This design was run with a modified .lib file in place of the original IHP SG13G2 PDK's. Gate delays, capacitances and power were changed (see the excerpt below), so these are not the results of the original IHP SG13G2. The PDK's .lef, .gds and wire RC files are unchanged.

## config.mk

```make
export PLATFORM = ihp-sg13g2
export DESIGN_NAME = reg_dump_unit
export DESIGN_NICKNAME = d
export VERILOG_FILES = /design/src/rtl/reg_dump_unit.sv
export SDC_FILE = /design/constraint.sdc
export NUM_CORES = 1
export LEC_CHECK = 0
export ABC_AREA = 1
export BUFFER_PORTS_ARGS = -buffer_cell sg13g2_buf_2
export CORE_UTILIZATION = 40
export CTS_BUF_LIST = sg13g2_buf_2 sg13g2_buf_4 sg13g2_buf_8
export CTS_CLUSTER_DIAMETER = 40
export DETAILED_ROUTE_END_ITERATION = 16
export LIB_FILES = /design/modified/sg13g2_stdcell_typ_1p20V_25C.lib
export PLACE_DENSITY = 0.74
export SYNTH_ARGS = -nofsm -noshare
export SYNTH_HDL_FRONTEND = slang
export SYNTH_SLANG_ARGS = --single-unit
```

## constraint.sdc

```tcl
create_clock -name i_clk -period 1.5 [get_ports i_clk]
set_input_delay 0.075 -clock i_clk [delete_from_list [all_inputs] [get_ports i_clk]]
set_output_delay 0.075 -clock i_clk [all_outputs]
set_load 0.1 [all_outputs]
```

## src/rtl/reg_dump_unit.sv

```systemverilog
// reg_dump_unit
//   Debug-side reader for the register file. A start pulse walks every
//   register through the file's combinational read port and streams each
//   one to the UART transmitter as LEN/NB_BYTE bytes, MSB first.
//
// Ports
//   i_clk       clock
//   i_rst       synchronous, active-low reset
//   i_start     one-cycle dump request (accepted in IDLE only)
//   o_rf_addr   register-file read address
//   i_rf_data   combinational read data for o_rf_addr
//   o_tx_data   byte presented to the UART transmitter
//   o_tx_start  one-cycle pulse: UART latches o_tx_data
//   i_tx_done   one-cycle pulse: UART finished the current byte
//   o_busy      high from the first LOAD cycle through DONE
//   o_done      one-cycle pulse once the last byte is acknowledged
module reg_dump_unit #(
  parameter int LEN     = 32,
  parameter int NB_REG  = 32,
  parameter int NB_ADDR = 5,
  parameter int NB_BYTE = 8
) (
  input  logic               i_clk,
  input  logic               i_rst,
  input  logic               i_start,
  output logic [NB_ADDR-1:0] o_rf_addr,
  input  logic [LEN-1:0]     i_rf_data,
  output logic [NB_BYTE-1:0] o_tx_data,
  output logic               o_tx_start,
  input  logic               i_tx_done,
  output logic               o_busy,
  output logic               o_done
);

  localparam int BYTES_PER_REG = LEN / NB_BYTE;
  localparam int NB_CNT        = (BYTES_PER_REG > 1) ? $clog2(BYTES_PER_REG) : 1;

  localparam logic [NB_CNT-1:0]  LAST_BYTE = NB_CNT'(BYTES_PER_REG - 1);
  localparam logic [NB_ADDR-1:0] LAST_REG  = NB_ADDR'(NB_REG - 1);

  typedef enum logic [2:0] {
    S_IDLE,
    S_LOAD,
    S_SEND,
    S_WAIT,
    S_NEXT,
    S_DONE
  } state_t;

  state_t             state;
  logic [NB_ADDR-1:0] reg_idx;
  logic [NB_CNT-1:0]  byte_cnt;
  logic [LEN-1:0]     shift;
  logic               tx_start;
  logic               busy;
  logic               done;

  // The read address is the register index itself, so the register file
  // already presents the right word during the LOAD cycle.
  assign o_rf_addr  = reg_idx;
  assign o_tx_data  = shift[LEN-1 -: NB_BYTE];
  assign o_tx_start = tx_start;
  assign o_busy     = busy;
  assign o_done     = done;

  always_ff @(posedge i_clk) begin
    if (!i_rst) begin
      state    <= S_IDLE;
      reg_idx  <= '0;
      byte_cnt <= '0;
      shift    <= '0;
      tx_start <= 1'b0;
      busy     <= 1'b0;
      done     <= 1'b0;
    end else begin
      // Pulse outputs default low; the states that own them set them for
      // exactly the cycle of the state they are entering.
      tx_start <= 1'b0;
      done     <= 1'b0;
      case (state)
        S_IDLE: begin
          if (i_start) begin
            reg_idx  <= '0;
            byte_cnt <= '0;
            busy     <= 1'b1;
            state    <= S_LOAD;
          end
        end
        S_LOAD: begin
          // Snapshot taken here; later writes to this register are not seen.
          shift    <= i_rf_data;
          byte_cnt <= '0;
          tx_start <= 1'b1;
          state    <= S_SEND;
        end
        S_SEND: begin
          // i_tx_done is deliberately not looked at here.
          state <= S_WAIT;
        end
        S_WAIT: begin
          if (i_tx_done) begin
            shift <= shift << NB_BYTE;
            if (byte_cnt == LAST_BYTE) begin
              state <= S_NEXT;
            end else begin
              byte_cnt <= byte_cnt + 1'b1;
              tx_start <= 1'b1;
              state    <= S_SEND;
            end
          end
        end
        S_NEXT: begin
          if (reg_idx == LAST_REG) begin
            done  <= 1'b1;
            state <= S_DONE;
          end else begin
            reg_idx <= reg_idx + 1'b1;
            state   <= S_LOAD;
          end
        end
        S_DONE: begin
          busy  <= 1'b0;
          state <= S_IDLE;
        end
        default: begin
          state <= S_IDLE;
        end
      endcase
    end
  end

endmodule

```

## ihp-sg13g2_excerpts/config.mk

```make
# From ihp-sg13g2/config.mk (excerpt)
# A value set with ?= is a default, which the design's own settings replace.
export DONT_USE_CELLS += \
sg13g2_lgcp_1 \
sg13g2_sighold \
sg13g2_slgcp_1 \
sg13g2_dfrbp_2
export CORE_MARGIN ?= 17.5
export PLACE_DENSITY ?= 0.65
export MIN_ROUTING_LAYER    ?= Metal2
export MAX_ROUTING_LAYER    ?= Metal5
```

## ihp-sg13g2_excerpts/tech.lef

```lef
# From ihp-sg13g2/lef/sg13g2_tech.lef (excerpt)
LAYER Metal2
  TYPE ROUTING ;
  DIRECTION VERTICAL ;
  PITCH 0.48 ;
  WIDTH 0.20 ;
END Metal2
LAYER Metal3
  TYPE ROUTING ;
  DIRECTION HORIZONTAL ;
  PITCH 0.42 ;
  WIDTH 0.20 ;
END Metal3
LAYER Metal4
  TYPE ROUTING ;
  DIRECTION VERTICAL ;
  PITCH 0.48 ;
  WIDTH 0.20 ;
END Metal4
LAYER Metal5
  TYPE ROUTING ;
  DIRECTION HORIZONTAL ;
  PITCH 0.42 ;
  WIDTH 0.20 ;
END Metal5
# From ihp-sg13g2/lef/sg13g2_stdcell.lef (excerpt)
SITE CoreSite
  CLASS CORE ;
  SIZE 0.48 BY 3.78 ;
END CoreSite
```

## ihp-sg13g2_excerpts/setRC.tcl

```tcl
# From ihp-sg13g2/setRC.tcl (excerpt)
# Resistance in kohm and capacitance in pF, per um of wire. Final timing uses extracted values instead.
set_layer_rc -layer Metal2 -resistance 2.53519E-03 -capacitance 1.69121E-04
set_layer_rc -layer Metal3 -resistance 1.54329E-03 -capacitance 1.82832E-04
set_layer_rc -layer Metal4 -resistance 6.31424E-04 -capacitance 1.66454E-04
set_layer_rc -layer Metal5 -resistance 6.84051E-04 -capacitance 8.57431E-05
set_wire_rc -signal -resistance 2.07259E-03 -capacitance 1.73072E-04
set_wire_rc -clock -resistance 2.48603E-03 -capacitance 1.44812E-04
```

## ihp-sg13g2_excerpts/modified/cells.lib

```liberty
/* modified .lib (not the original values) */
/* Excerpt of the modified library that the flow read. Cells: for some kinds of gate, the type with
   the most instances after synthesis of the first run. Some cells of the worst setup path after
   synthesis of the first run are included. Some of that path's arcs have their delay table, with
   only the index points near the path's slews and loads. The other tables are samples, cut to their
   first index points. Other cells, attributes and tables are omitted. */
/* /design/modified/sg13g2_stdcell_typ_1p20V_25C.lib (modified) */
library (sg13g2_stdcell_typ_1p20V_25C) {
  delay_model : table_lookup;
  capacitive_load_unit (1,pf);
  leakage_power_unit : "1pW";
  time_unit : "1ns";
  voltage_unit : "1V";
  nom_voltage : 1.2;
  power_lut_template (POWER_7x7ds1) {
    variable_1 : input_transition_time;
    variable_2 : total_output_net_capacitance;
  }
  lu_table_template (TIMING_DELAY_7x7ds1) {
    variable_1 : input_net_transition;
    variable_2 : total_output_net_capacitance;
  }
  power_lut_template (passive_POWER_7x1ds1) {
    variable_1 : input_transition_time;
  }
  cell (sg13g2_a22oi_1) {
    area : 10.8486;
    cell_leakage_power : 231.905;
    pin (Y) {
      direction : "output";
      function : "!((A1*A2)+(B1*B2))";
      timing () {
        related_pin : "A1";
        timing_sense : negative_unate;
        timing_type : combinational;
        cell_rise (TIMING_DELAY_7x7ds1) {
          index_1 ("0.0186, 0.0966");
          index_2 ("0.001, 0.0234, 0.039");
          values ( \
            "0.0892242, 0.306157, 0.454973", \
            "0.135346, 0.361112, 0.510543" \
          );
        }
      }
    }
    pin (A1) {
      direction : "input";
      capacitance : 0.0033519;
      rise_capacitance : 0.00332702;
      fall_capacitance : 0.00337678;
    }
    pin (A2) {
      direction : "input";
      capacitance : 0.00334335;
      rise_capacitance : 0.00339882;
      fall_capacitance : 0.00328788;
    }
    pin (B1) {
      direction : "input";
      capacitance : 0.0032809;
      rise_capacitance : 0.00342905;
      fall_capacitance : 0.00313276;
    }
    pin (B2) {
      direction : "input";
      capacitance : 0.00325662;
      rise_capacitance : 0.00332509;
      fall_capacitance : 0.00318816;
    }
  }
  cell (sg13g2_and3_1) {
    area : 12.7008;
    cell_leakage_power : 196.527;
    pin (X) {
      direction : "output";
      function : "(A*B*C)";
      timing () {
        related_pin : "A";
        timing_sense : positive_unate;
        timing_type : combinational;
        cell_rise (TIMING_DELAY_7x7ds1) {
          index_1 ("0.0186, 0.0966");
          index_2 ("0.001, 0.0234, 0.039");
          values ( \
            "0.129457, 0.238332, 0.301638", \
            "0.175248, 0.284858, 0.348579" \
          );
        }
      }
    }
    pin (A) {
      direction : "input";
      capacitance : 0.00299215;
      rise_capacitance : 0.00298375;
      fall_capacitance : 0.00300054;
    }
    pin (B) {
      direction : "input";
      capacitance : 0.002967;
      rise_capacitance : 0.00301671;
      fall_capacitance : 0.0029173;
    }
    pin (C) {
      direction : "input";
      capacitance : 0.00297653;
      rise_capacitance : 0.0030404;
      fall_capacitance : 0.00291265;
    }
  }
  cell (sg13g2_buf_1) {
    area : 7.2576;
    cell_leakage_power : 242.697;
    pin (X) {
      direction : "output";
      function : "A";
      timing () {
        related_pin : "A";
        timing_sense : positive_unate;
        timing_type : combinational;
        cell_rise (TIMING_DELAY_7x7ds1) {
          index_1 ("0.0186, 0.0966, 0.174");
          index_2 ("0.001, 0.0234, 0.039");
          values ( \
            "0.0755454, 0.175279, 0.241514", \
            "0.126121, 0.226827, 0.29317", \
            "0.157758, 0.259584, 0.325801" \
          );
        }
      }
    }
    pin (A) {
      direction : "input";
      capacitance : 0.00255763;
      rise_capacitance : 0.00259078;
      fall_capacitance : 0.00252448;
    }
  }
  cell (sg13g2_dfrbpq_1) {
    area : 48.9888;
    cell_leakage_power : 959.77;
    pin (Q) {
      direction : "output";
      function : "IQ";
      timing () {
        related_pin : "CLK";
        timing_sense : non_unate;
        timing_type : rising_edge;
        cell_rise (TIMING_DELAY_7x7ds1) {
          index_1 ("0.0186, 0.0966");
          index_2 ("0.0648, 0.108, 0.18, 0.3");
          values ( \
            "0.387253, 0.524727, 0.75378, 1.13536", \
            "0.430843, 0.568407, 0.797607, 1.17993" \
          );
        }
      }
    }
    pin (CLK) {
      direction : "input";
      capacitance : 0.00293586;
      rise_capacitance : 0.00314751;
      fall_capacitance : 0.00268893;
      internal_power () {
        rise_power (passive_POWER_7x1ds1) {
          index_1 ("0.0186, 0.0966");
          values ( \
            "0.0186691, 0.0180162" \
          );
        }
      }
    }
    pin (D) {
      direction : "input";
      capacitance : 0.0015048;
      rise_capacitance : 0.0014941;
      fall_capacitance : 0.0015155;
    }
    pin (RESET_B) {
      direction : "input";
      capacitance : 0.00539186;
      rise_capacitance : 0.00540239;
      fall_capacitance : 0.00538308;
    }
    ff (IQ,IQN) {
      clear : "RESET_B'";
      clocked_on : "CLK";
      next_state : "D";
    }
  }
  cell (sg13g2_inv_1) {
    area : 5.4432;
    cell_leakage_power : 74.3438;
    pin (Y) {
      direction : "output";
      function : "!(A)";
      timing () {
        related_pin : "A";
        timing_sense : negative_unate;
        timing_type : combinational;
        cell_rise (TIMING_DELAY_7x7ds1) {
          index_1 ("0.0186, 0.0966");
          index_2 ("0.001, 0.0234");
          values ( \
            "0.0259115, 0.10697", \
            "0.0501901, 0.160498" \
          );
        }
      }
    }
    pin (A) {
      direction : "input";
      capacitance : 0.00286745;
      rise_capacitance : 0.0029192;
      fall_capacitance : 0.00281571;
    }
  }
  cell (sg13g2_nand2_1) {
    area : 7.2576;
    cell_leakage_power : 197.427;
    pin (Y) {
      direction : "output";
      function : "!(A*B)";
      timing () {
        related_pin : "A";
        timing_sense : negative_unate;
        timing_type : combinational;
        cell_rise (TIMING_DELAY_7x7ds1) {
          index_1 ("0.0186, 0.0966, 0.174");
          index_2 ("0.001, 0.0234");
          values ( \
            "0.0263529, 0.100758", \
            "0.0506985, 0.150235", \
            "0.062848, 0.189437" \
          );
        }
      }
      internal_power () {
        related_pin : "B";
        rise_power (POWER_7x7ds1) {
          index_1 ("0.0186, 0.0966, 0.174");
          index_2 ("0.001, 0.0234");
          values ( \
            "0.00216751, 0.00233145", \
            "0.001998, 0.00218019", \
            "0.00212727, 0.00211166" \
          );
        }
      }
    }
    pin (A) {
      direction : "input";
      capacitance : 0.00314566;
      rise_capacitance : 0.00319113;
      fall_capacitance : 0.0031002;
    }
    pin (B) {
      direction : "input";
      capacitance : 0.00324615;
      rise_capacitance : 0.00337467;
      fall_capacitance : 0.00311762;
    }
  }
  cell (sg13g2_nand3_1) {
    area : 9.072;
    pin (Y) {
      direction : "output";
      function : "!(A*B*C)";
      timing () {
        related_pin : "A";
        timing_sense : negative_unate;
        timing_type : combinational;
        cell_fall (TIMING_DELAY_7x7ds1) {
          index_1 ("0.0186, 0.0966, 0.174");
          index_2 ("0.001, 0.0234, 0.039");
          values ( \
            "0.0509583, 0.209082, 0.317035", \
            "0.0805279, 0.251814, 0.360382", \
            "0.0993345, 0.292702, 0.403418" \
          );
        }
      }
    }
    pin (A) {
      direction : "input";
      capacitance : 0.00313895;
      rise_capacitance : 0.00317816;
      fall_capacitance : 0.00309974;
    }
    pin (B) {
      direction : "input";
      capacitance : 0.00328034;
      rise_capacitance : 0.00339525;
      fall_capacitance : 0.00316544;
    }
    pin (C) {
      direction : "input";
      capacitance : 0.0032473;
      rise_capacitance : 0.00337927;
      fall_capacitance : 0.00311532;
    }
  }
  cell (sg13g2_nor2_1) {
    area : 7.2576;
    cell_leakage_power : 164.189;
    pin (Y) {
      direction : "output";
      function : "!(A+B)";
      internal_power () {
        related_pin : "B";
        rise_power (POWER_7x7ds1) {
          index_1 ("0.0186, 0.0966");
          index_2 ("0.001, 0.0234, 0.039");
          values ( \
            "0.00225438, 0.00267604, 0.00267857", \
            "0.00217019, 0.00242041, 0.00245625" \
          );
        }
      }
    }
    pin (A) {
      direction : "input";
      capacitance : 0.00297987;
      rise_capacitance : 0.00295194;
      fall_capacitance : 0.0030078;
    }
    pin (B) {
      direction : "input";
      capacitance : 0.00286068;
      rise_capacitance : 0.00293291;
      fall_capacitance : 0.00278843;
    }
  }
  cell (sg13g2_nor2b_1) {
    area : 9.072;
    pin (Y) {
      direction : "output";
      function : "!(A+!B_N)";
      timing () {
        related_pin : "A";
        timing_sense : negative_unate;
        timing_type : combinational;
        cell_rise (TIMING_DELAY_7x7ds1) {
          index_1 ("0.0966, 0.174");
          index_2 ("0.001, 0.0234, 0.039");
          values ( \
            "0.0757303, 0.264368, 0.381736", \
            "0.0918012, 0.307843, 0.427062" \
          );
        }
      }
    }
    pin (A) {
      direction : "input";
      capacitance : 0.00286501;
      rise_capacitance : 0.00293743;
      fall_capacitance : 0.00279259;
    }
    pin (B_N) {
      direction : "input";
      capacitance : 0.00222061;
      rise_capacitance : 0.00225021;
      fall_capacitance : 0.00219103;
    }
  }
  cell (sg13g2_o21ai_1) {
    area : 9.072;
    cell_leakage_power : 216.554;
    pin (Y) {
      direction : "output";
      function : "!((A1+A2)*B1)";
      timing () {
        related_pin : "A1";
        timing_sense : negative_unate;
        timing_type : combinational;
        cell_rise (TIMING_DELAY_7x7ds1) {
          index_1 ("0.0186, 0.0966, 0.174");
          index_2 ("0.001, 0.0234, 0.039");
          values ( \
            "0.107615, 0.360039, 0.532884", \
            "0.153511, 0.412212, 0.585512", \
            "0.183353, 0.456862, 0.630796" \
          );
        }
      }
    }
    pin (A1) {
      direction : "input";
      capacitance : 0.00411329;
      rise_capacitance : 0.0042263;
      fall_capacitance : 0.00400028;
    }
    pin (A2) {
      direction : "input";
      capacitance : 0.00407553;
      rise_capacitance : 0.0043036;
      fall_capacitance : 0.00384747;
    }
    pin (B1) {
      direction : "input";
      capacitance : 0.00391575;
      rise_capacitance : 0.00402554;
      fall_capacitance : 0.00380596;
    }
  }
  cell (sg13g2_tiehi) {
    area : 7.2576;
    cell_leakage_power : 114.971;
    pin (L_HI) {
      direction : "output";
      function : "1";
    }
  }
  cell (sg13g2_xor2_1) {
    area : 14.5152;
    cell_leakage_power : 269.833;
    pin (X) {
      direction : "output";
      function : "(A^B)";
      timing () {
        related_pin : "A";
        timing_sense : non_unate;
        timing_type : combinational;
        cell_rise (TIMING_DELAY_7x7ds1) {
          index_1 ("0.0186, 0.0966, 0.174");
          index_2 ("0.001, 0.0234");
          values ( \
            "0.0927874, 0.301254", \
            "0.137997, 0.353552", \
            "0.165663, 0.397575" \
          );
        }
      }
    }
    pin (A) {
      direction : "input";
      capacitance : 0.00505584;
      rise_capacitance : 0.00511601;
      fall_capacitance : 0.00499565;
    }
    pin (B) {
      direction : "input";
      capacitance : 0.00451934;
      rise_capacitance : 0.00459076;
      fall_capacitance : 0.00444792;
    }
  }
}
```

# results with the modified .lib
### Cells and area after synthesis of the first run, for the excerpt's cell types

Instances and area
* nand2_1: count 71, area 515.3 sq um
* dfrbpq_1: count 45, area 2204.5 sq um
* nor2_1: count 43, area 312.1 sq um
* o21ai_1: count 25, area 226.8 sq um
* and3_1: count 24, area 304.8 sq um
* buf_1: count 15, area 108.9 sq um
* inv_1: count 15, area 81.6 sq um
* nand3_1: count 10, area 90.7 sq um
* a22oi_1: count 9, area 97.6 sq um
* nor2b_1: count 6, area 54.4 sq um
* xor2_1: count 1, area 14.5 sq um
* tiehi: count 1, area 7.3 sq um
* types not in the excerpt (13): count 28, area 304.8 sq um
* total: count 293, area 4323.4 sq um

### Cell delays on the worst setup path before layout of the first run

OpenSTA, ideal clock, no wires.

* path type: register to register
* launch clock arrival: 0.0000 ns

Arcs
* dfrbpq_1: arc CLK->Q, edge in and out rise->rise, slew at the input 0.0000 ns, fanout 4, load capacitance 0.1109 pF, cell delay 0.5235 ns, arrival at the output 0.5235 ns
* nand2_1: arc B->Y, edge in and out rise->fall, slew at the input 0.5219 ns, fanout 2, load capacitance 0.0060 pF, cell delay 0.1733 ns, arrival at the output 0.6968 ns
* nor2b_1: arc A->Y, edge in and out fall->rise, slew at the input 0.1388 ns, fanout 3, load capacitance 0.0093 pF, cell delay 0.1598 ns, arrival at the output 0.8566 ns
* nand3_1: arc A->Y, edge in and out rise->fall, slew at the input 0.1457 ns, fanout 2, load capacitance 0.0059 pF, cell delay 0.1329 ns, arrival at the output 0.9895 ns
* nand2_1: arc A->Y, edge in and out fall->rise, slew at the input 0.1594 ns, fanout 6, load capacitance 0.0199 pF, cell delay 0.1632 ns, arrival at the output 1.1528 ns
* nand3_1: arc A->Y, edge in and out rise->fall, slew at the input 0.1315 ns, fanout 1, load capacitance 0.0031 pF, cell delay 0.1060 ns, arrival at the output 1.2588 ns
* nand2_1: arc A->Y, edge in and out fall->rise, slew at the input 0.1337 ns, fanout 1, load capacitance 0.0032 pF, cell delay 0.0675 ns, arrival at the output 1.3263 ns
* nand2_1: arc A->Y, edge in and out rise->fall, slew at the input 0.0529 ns, fanout 1, load capacitance 0.0028 pF, cell delay 0.0562 ns, arrival at the output 1.3825 ns
* inv_1: arc A->Y, edge in and out fall->rise, slew at the input 0.0642 ns, fanout 1, load capacitance 0.0015 pF, cell delay 0.0423 ns, arrival at the output 1.4248 ns

* arrival: 1.4248 ns
* required time: 1.3630 ns
* path slack: -0.0617 ns

# results with the modified .lib
==> results of run 1 <==
[through the flow]
stage          cell area (um^2)  setup WS (ns)
2_1_floorplan              4648         0.1478
3_3_place_gp               5176        0.05683
3_5_place_dp               5176       -0.02472
4_1_cts                    5510       -0.01902
5_1_grt                    5801       -0.07660
6_report                   5801        0.05906
[logic make-up after synthesis]
family / count (synthesis)
buf+inv: 41
compound gates: 40
simple gates: 165
other cells: 1
flops: 45
xor+xnor: 1
[sequential cells by signal, summed over array words and instances, names as in the netlist]
register and count:
o_done 1, state 3, o_rf_addr 5, o_busy 1, shift 32, byte_cnt 2
o_tx_start 1
[metal layers]
layer	GRT usage, %	part of all wire [%]	wire length, um	vias up
Metal1	-	-	-	1203
Metal2	15.24	55	4673	898
Metal3	9.643	43	3654	43
Metal4	0	2.2	186	0
Metal5	0	0	0	-
[path summary, 6_finish.rpt]
check	endpoint	startpoint	cells past startpoint	slack, ns
worst max-delay path	shift[29]	state[2]	7	0.06
worst min register to register	byte_cnt[1]	byte_cnt[1]	2	0.40
worst max register to register	shift[29]	state[2]	7	0.06
worst min-delay path	shift[14]	i_rf_data[14]	4	0.04
[power by group]
part | switching (W) | total, W | internal, W
Combinational | 0.000300 | 0.000565 | 0.000265
Sequential | 0.0000385 | 0.00297 | 0.00294
Clock | 0.000290 | 0.000631 | 0.000341
[cell usage after synthesis, drive strengths merged]
cell    count
tiehi       1
nand2b      3
nand3b      1
inv        18
nor2b       6
a21o        2
buf        23
nor2       43
dfrbpq     45
nor3        4
a21oi       4
nand4       2
o21ai      25
nand2      72
a22oi       9
and3       24
nand3      10
xor2        1
[cell type report]
type / count / share of cell area (%)
tie: 45 / 5.630
timing repair buffer: 97 / 19.89
multi-input combinational: 206 / 31.15
inverter: 18 / 2.096
sequential: 45 / 38.13
clock inverter: 4 / 0.3754
clock buffer: 12 / 2.721
[worst max-delay path, stage by stage (launching register included)]
cell,delay (ns)
dfrbpq_2,0.26
inv_8,0.05
nand2_2,0.09
a21oi_2,0.28
buf_8,0.26
buf_8,0.15
and3_1,0.18
nor2_1,0.04
[what timing repair did]
item                       4_1_cts  5_1_grt
gates resized for setup          3       29
setup endpoints to repair       18       40
pin swaps                        0        8
hold buffers                     8        2
cloned                           0        0
setup buffers                    2        7
hold endpoints to repair        11        2
==> results.txt, run 1 <==
- Dividing the detail-routed via count by the number of cells gives 5.021.
* Outcome: completed
* GRT Util Overall: 6.053%
- At the pin with the least slew margin, the transition time is approximately 0.33 ns.
- Clock Sink Count: 45
- FMAX: ~700 MHz
* Fin cells: about 430
- Clock tree from TritonCTS: built
- On the final layout, the worst clock skew is 0.01025 ns.
- Tcrit/Tclk final: 96.06%
- Combinational family with the most area after synthesis: simple AND/OR/NAND/NOR gates
- The floorplan has 27 rows.
* Mux cell area share after synthesis: 0%
- After clock tree synthesis, the clock-pin slew on the worst setup and hold paths is around 0.080 ns.
- The number of global-route vias before repair came to around 2200.
- The top cell type by area accounts for 50.99% of the synthesized area.
* Synthesized instance count: between 200 and 300
- The number of clock buffers added by TritonCTS is 9.
- Total of max-cap violations: 0
* Storage element area: 0.002212 mm^2
* Port Buf Inserts: 51
* Static leakage power: roughly 660 nW
- Post-Syn Area: ~0.0043 mm^2
- Subtracting the final worst setup slack from the clock period gives 1.441 ns.
* Level count of the clock H-tree: 3
- The detail route stage leaves a number of antenna-violating nets equal to 0.
* CP Data Required Time: between 1.5 and 2 ns
- Summing all multi-input logic gate instances after layout gives around 0.0018 mm^2.
- Antenna violations before repair: 0
* Fraction of final layout cells with drive strength greater than 1: ~23%
- Synth Warn #: 1
* Clock Tree Buf Depth: 2
- The biggest area contributor in the post-synthesis netlist is dfrbpq_1.
- The worst setup path is launched from a flop.
- Effective utilization at floorplan: 40.86%
- Maximum number of pins on one net before global-route repair: 9
- Leaving out fill and tap cells, the most frequent cell in the layout is nand2_1.
* Post-Syn Area per Cell: between 10 and 15 um^2
- Setup repair after global routing could not meet its margin everywhere.
- Parity-gate share of the synthesized area counting xor and xnor cells: 0.3357%
- Critical-path maximum fanout: 8
- Wires add up to about 8500 um.
* First-pass detailed-route iteration total: 4
- # setup viols final: 0
- For the worst setup path, the data arrival time is roughly 1.7 ns.
* Number of primary I/O pins: 52
* Final core occ: a little over half
* Complex-gate fraction of the synthesized area: under 10%
* Filler cell count in the final layout: approximately 600
- Area enclosed by the die boundary: between 0.015 and 0.02 mm^2
- Residual overflow from global routing: 0
- By area the synthesized netlist is led by dfrbpq_1 51%, nand2_1 12%, nor2_1 7.2%.
* Final Max Slew Viols: 0
- # diodes: 0
- Global-route wire length before repair: 13130 um
- The worst setup path is of the reg -> reg kind.
- The top cell types in the final layout, fill and taps aside, are 71 x nand2_1, 61 x buf_2, 45 x tiehi.
- Clock latency reported for the late side of the worst-skew pair: 0.39 ns
- Max_slew headroom: 86.76%
* Area Overhead vs Synth: 34.16%
- Mean routed wirelength per cell: 19.94 um
* Post-synthesis cell type count: 25
- Overall power: 0.004171 W
- For this run, the post-layout net count is about 460.
- Via count: roughly 2100
- In this run the worst hold path is classified as in -> reg.
* HPWL after DPL: around 6300 um
- In this run the horizontal extent of the chip is between 100 and 150 um.
- Summing the areas of all and, or, nand and nor instances in the mapped netlist gives between 30% and 40% of the synthesized area.
* Total core area: about 0.011 mm^2
- Clock tree synthesis selected as its root buffer the cell buf_4.
* Post-route worst hold slack: between 0.03 and 0.04 ns
- DRC violation count after routing: 0
* Share of the yosys chip area belonging to registers: roughly half
- Number of max-fanout violations in the final report: 0
- Synthesis inferred 45 register bits.
- Die Span Y: 139.0 um
- STA classifies the critical path endpoint as a flop.
- Pwr dens: between 700 and 800 mW/mm^2
- The design received a total of 0 well taps at floorplan.
- Detailed router's first-iteration violation count: around 130
* Inst Count DP: slightly below 400
- Final total negative setup slack: 0 ns
- The congestion estimate from routability-driven global placement came to slightly above 0.5.
- The number of endpoints with negative hold slack in the final report came to 0.
* Maximum vdd ir drop: 8310 uV
Note: power is estimated with default switching activity, not from simulation.
==> inputs of run 2 (changes only) <==
- GPL_TIMING_DRIVEN: default -> 0
# results with the modified .lib
==> results.txt, run 2 (synthesized netlist as in run 1, its figures left out) <==
- For this design the ratio of total power to cell area is around 700 mW/mm^2.
- Transition time of the tightest slew-check pin: 0.3294 ns
- Final Max Slew Viols: 0
* Width of the die: approximately 140 um
- In this run the cell area measured after placement is ~0.0052 mm^2.
- Between clock sinks in the finished design, the worst skew comes to 0.01425 ns.
* Fraction of final layout cells with drive strength greater than 1: between 20% and 30%
- The setup path with the least slack is of type reg -> reg.
- The H-tree generated during clock tree synthesis spans 3 levels.
- Grt Metal3 use: between 10% and 20%
- CTS placed an instance of buf_4 at the clock tree root.
* Kind of end point of the critical path: flop
- The library cells used most frequently in the layout, excluding fill and tap cells, are 70 x nand2_1, 59 x buf_2, 45 x tiehi.
- After layout, the design draws a total of 0.004201 W.
- Clock tree synthesis inserted a total of 9 buffers.
- Cell area after layout: around 0.0060 mm^2
- Global routing Metal4 resource utilization: 0.07236%
- Combinational logic burns around 14% of the power.
- TritonCTS built the clock tree.
- Internal power comes to ~0.0036 W.
- Mean routed wirelength per cell: roughly 21 um
- In this run the deepest clock path goes through 2 buffers.
* Final layout net count: 477
* Metal2 track utilization from global routing: 17.05%
* Via count: 2269
- Vias per std cell: 5.087
- The number of global-route vias before repair came to around 2300.
- The flow ran to the end, and the final reports show no timing, DRC or antenna violations.
- The initial utilization of the core area, before any placement, comes to just over 40%.
- Maximum number of pins on one net before global-route repair: 9
- Part of the power in registers: between 70 and 80%
- Net switching is 15.37% of the power.
* WHS Path Cells: 3
- Post-route antenna net violation count: 0
- First-pass detailed-route iteration total: 4
* Detailed Route WL: ~9000 um
* Post-layout min period: 1.487 ns
- # diodes: 0
- The floorplan step set the die height to ~140 um.
* Port Buf Inserts: 50
- Final weighted congestion of routability-driven global placement: roughly 0.51
- OpenSTA, run right after detailed placement, puts the worst setup slack at -0.6523 ns.
- # setup viols final: 0
- Detailed router's first-iteration violation count: 150
- After global routing the overflow that remains totals 0.
- DRC violation count after routing: 0
- In this run the most used layer during global routing was Metal2.
* FMAX: 672.6 MHz
- Measured against its own limit, the worst slew margin works out to between 80 and 90%.
- Clock network fraction of design power: about 15%
- Tcrit/Tclk final: roughly 99%
* Fin cells: roughly 450
- Setup repair after global routing could not meet its margin everywhere.
* HPWL after DPL: slightly below 7000 um
* Max reg flops: 32
- Along the worst path, the maximum fanout reaches 8.
- Net load switching power: approximately 0.00065 W
* Total core area: between 0.01 and 0.015 mm^2
- Number of max-fanout violations in the final report: 0
- Clock-pin slew was measured on the worst setup and hold paths at roughly 0.070 ns.
- Fin worst setup slack: 0.01326 ns
- IR analysis of the VDD net gives a maximum drop of just over 5000 uV.
- The initial antenna violation count was 0.
- The die covers 0.01931 mm^2.
* Total of max-cap violations: 0
- Worst-case reg-to-reg path depth: 8
* Final hold viol count: 0
- CP Data Required Time: 1.74 ns
- Largest register by flop count: shift
* Placement Rows: 27
- The path class of the tightest hold or removal check is in -> reg.
- WP data arrival: 1.73 ns
- The design received a total of 0 well taps at floorplan.
* Inst Count DP: between 400 and 500
- Static leakage power: about 640 nW
* Most common library cell in the layout ignoring fill and taps: nand2_1
- For this design, the sink count on the clock tree is 45.
* Area Overhead vs Synth: 38.06%
- Global-route wire length before repair: 14140 um
* Number of primary I/O pins: 52
* Clock latency reported for the late side of the worst-skew pair: 0.39 ns
* GRT Util Overall: 6.590%
- STA classifies the critical path startpoint as a flop.
[run 2: changes by cell type in the layout (fill, tap and decap cells not counted), moves of 2 or more]
cell / change
dfrbpq_2: +2
buf_8: +2
dlygate4sd3_1: -3
buf_2: -2
buf_1: +24
buf_4: -3
dfrbpq_1: -2
[run 2: worst paths after layout]
kind / from / to / slack (ns)
worst min-delay path: i_rf_data[4] / shift[4] / 0.02
worst max-delay path: state[2] / shift[30] / 0.01
worst min register to register: byte_cnt[1] / byte_cnt[1] / 0.40
worst max register to register: state[2] / shift[30] / 0.01
[run 2: worst max-delay path: stages, from the launching register on]
cell,delay (ns)
dfrbpq_2,0.27
inv_8,0.05
nand2_2,0.09
a21oi_2,0.25
buf_8,0.23
buf_16,0.13
buf_16,0.11
o21ai_1,0.11
nor2_1,0.10
[run 2: final cells by class]
class | count | area (um^2)
Tie cell | 45 | 326.6
Multi-Input combinational cell | 206 | 1807
Timing Repair Buffer | 94 | 1034
Clock buffer | 12 | 157.9
Buffer | 22 | 275.8
Fill cell | 607 | 4612
Clock inverter | 4 | 21.77
Inverter | 18 | 130.6
Sequential cell | 45 | 2215
[run 2: power by group through the flow]
stage                     Combinational (W)  Clock, W  Sequential (W)
after floorplan                    0.000304         0         0.00305
after global routing               0.000630  0.000707         0.00298
after CTS                          0.000509  0.000652         0.00298
after global placement             0.000432         0         0.00303
final                              0.000589  0.000634         0.00298
after detailed placement           0.000460         0         0.00304
[run 2: layer usage]
metal	share of wire [%]	up-vias	wire, um
Metal1	-	1237	-
Metal2	55	977	5073
Metal3	42	55	3917
Metal4	2.7	0	252
Metal5	0	-	0
[run 2: metrics by stage]
step           setup TNS, ns  hold WS [ns]  utilization (%)
6_report                   0       0.01764            56.41
5_1_grt               -1.034      0.007351            56.41
4_1_cts             -0.08609       0.01095            53.36
3_5_place_dp          -15.49        0.3862            49.25
3_3_place_gp         -0.6865        0.3600            48.22
2_1_floorplan              0        0.2706                -
[run 2: what timing repair did]
action / CTS / global route
pin swaps: 0 / 11
hold buffers: 7 / 0
hold endpoints to repair: 7 / 0
setup buffers: 5 / 17
gates cloned: 0 / 0
gates resized for setup: 29 / 24
endpoints found under the setup margin: 42 / 37
==> inputs of run 3 (changes only) <==
- clock period: 1.5 -> 1.75 ns (I/O delays scaled with it)
# results with the modified .lib
==> results.txt, run 3 (synthesized netlist as in run 1, its figures left out) <==
* Outcome: completed
- The routed design could run at a clock period as short as 1.648 ns.
- WP data arrival: around 1.9 ns
- Hold path start: i_rf_data[4]
- GRT Util Overall: under 10%
- Antenna violations before repair: 0
- The filler cells instantiated in the layout total between 600 and 700.
- The clock reaches the later pin of the worst-skew pair after between 0.3 and 0.4 ns.
* Clock Tree Buf Depth: 2
- For the final routed database, the setup TNS stands at 0 ns.
- For this run, the top clock speed supported by timing is between 600 and 700 MHz.
* Global-route wire length before repair: roughly 14000 um
- Mean routed wirelength per cell: between 20 and 25 um
* Clock transition time at the flip-flop clock pins of the worst setup and hold paths: 0.07 ns
* Number of buffers created by CTS: 9
* # diodes: 0
* Leading cell types in the layout, fill and taps excluded: 71 x nand2_1, 56 x buf_2, 45 x tiehi
* DRC violation count after routing: 0
* Final layout net count: ~460
* Die Span Y: 139.0 um
* Clock tree from TritonCTS: built
* Tapcell count: 0
- Setup violations remaining at the end of the flow were counted as 0.
- Slowest cell on the critical path: dfrbpq_2
* Area Overhead vs Synth: 30.84%
- Port Buf Inserts: 50
- Net load switching power: between 0.0005 and 0.0006 W
* Global routing Metal4 resource utilization: 0%
- Final Max Slew Viols: 0
- Headroom to the max-slew limit came out at 79.37%.
* Overall power: 0.003522 W
- Global-route layer with the greatest usage: Metal2
- The register with the most flip-flops in the layout has 32 of them.
* Critical path's most frequent cell: buf_1
* Metal2 track utilization from global routing: ~17%
* Fraction of final layout cells with drive strength greater than 1: roughly a fifth
- For the pin with the worst max-slew slack, the measured transition is just over 0.5 ns.
- For the final database, setup skew stands at approximately 0.0056 ns.
- Residual overflow from global routing: 0
- STA classifies the critical path startpoint as a flop.
* Placement Rows: 27
- Leaving out fill and tap cells, the most frequent cell in the layout is nand2_1.
- Detailed router's first-iteration violation count: ~100
- The H-tree generated during clock tree synthesis spans 3 levels.
- RR Startpoint: state[2]
* Number of max-fanout violations in the final report: 0
- Combinational Power Share: roughly an eighth
* Largest stage delay on the critical path: around 0.25 ns
* Maximum number of pins on one net before global-route repair: 9
* Final hold viol count: 0
- CP Data Required Time: approximately 2 ns
* First-pass detailed-route iteration total: 4
* Number of global-route vias before repair: ~2200
- In this run the remaining antenna-violating nets after routing total 0.
- Pwr dens: 622.6 mW/mm^2
* Kind of end point of the critical path: flop
- The tightest hold path in the finished design has a slack of ~0.031 ns.
- Detailed Route WL: just under 9000 um
- Global routing used 9.971% of the available Metal3 tracks.
- Clock Sink Count: between 40 and 50
- The die is about 140 um wide.
- The final critical path takes up roughly 94% of the cycle.
- Total core area: 0.01058 mm^2
- By startpoint and endpoint, the worst setup path is classified as reg -> reg.
* Via count: 2189
- Switching fraction of total power: around 15%
- Counting flops per register, the top entry is shift.
- Total of max-cap violations: 0
* Critical-path maximum fanout: 8
- Effective utilization at floorplan: 40.86%
- Maximum vdd ir drop: 4507 uV
* Fin worst setup slack: between 0.1 and 0.15 ns
- Worst path top cell family by delay: buffers and inverters
- In this run, the clock network consumes 14.7% of the power.
- Worst path buffer plus inverter count: 4
- HPWL after DPL: a little under 7000 um
- HP Class: in -> reg
- Pint: about 0.003 W
- The signal on the critical path passes through inv_4 -> nand2_2 -> a21oi_2 -> buf_1 -> buf_1 -> buf_8 -> and3_1 -> nor2_1.
- Area enclosed by the die boundary: about 0.019 mm^2
- Tracing the worst setup path back leads to its startpoint at state[2].
* Static leakage power: between 600 and 700 nW
* Part of the power in registers: 72.6%
- At the end of routability-driven placement, the weighted congestion stood at 0.5076.
- Vias per std cell: 5.126
* Number of primary I/O pins: between 50 and 60
- Worst setup slack before clock tree synthesis: -0.4158 ns
- CTS root buffer: buf_4
==> run 3: final timing paths <==
kind	to	slack (ns)	depth (start not counted)
worst min-delay path	shift[4]	0.03	3
worst min register to register	byte_cnt[1]	0.40	2
worst max register to register	shift[17]	0.10	8
worst max-delay path	shift[17]	0.10	8
==> run 3: what timing repair did <==
action                                 in CTS  in global routing
setup buffers                               2                  5
hold buffers                                4                  2
endpoints found under the hold margin       4                  2
pin swaps                                   0                  1
resized for setup                          18                 12
setup endpoints to repair                  31                 26
==> run 3: stage by stage <==
stage | instances | cell area [um^2] | util, %
after floorplan | 337 | 4643 | -
after global placement | 387 | 5097 | 48.17
after detailed placement | 402 | 5206 | 49.19
after CTS | 420 | 5516 | 52.13
after global routing | 427 | 5657 | 53.46
final | 427 | 5657 | 53.46
==> run 3: power groups by stage <==
stage          Sequential [W]  Combinational (W)  Clock (W)
4_1_cts               0.00255           0.000416   0.000534
3_3_place_gp          0.00260           0.000371          0
3_5_place_dp          0.00260           0.000395          0
2_1_floorplan         0.00261           0.000261          0
6_report              0.00256           0.000449   0.000517
5_1_grt               0.00255           0.000483   0.000579
==> run 3: final cells by class <==
cell class                      count  area (um^2)  share of cell area (%)
Buffer                             23        241.3                   4.266
Clock buffer                       12        157.9                   2.790
Inverter                           18        110.7                   1.956
Multi-Input combinational cell    206         1796                   31.75
Sequential cell                    45         2210                   39.06
Tie cell                           45        326.6                   5.773
Timing Repair Buffer               78        814.7                   14.40
==> run 3: worst register-to-register path, stage delays in order (launching register included) <==
cell	delay, ns
dfrbpq_2	0.25
inv_4	0.07
nand2_2	0.10
a21oi_2	0.20
buf_1	0.20
buf_1	0.23
buf_8	0.20
and3_1	0.20
nor2_1	0.06
==> run 3: routing by layer <==
layer,vias up,routed length (um)
Metal2,938,4852
Metal5,-,0
Metal3,49,3850
Metal1,1202,-
Metal4,0,199
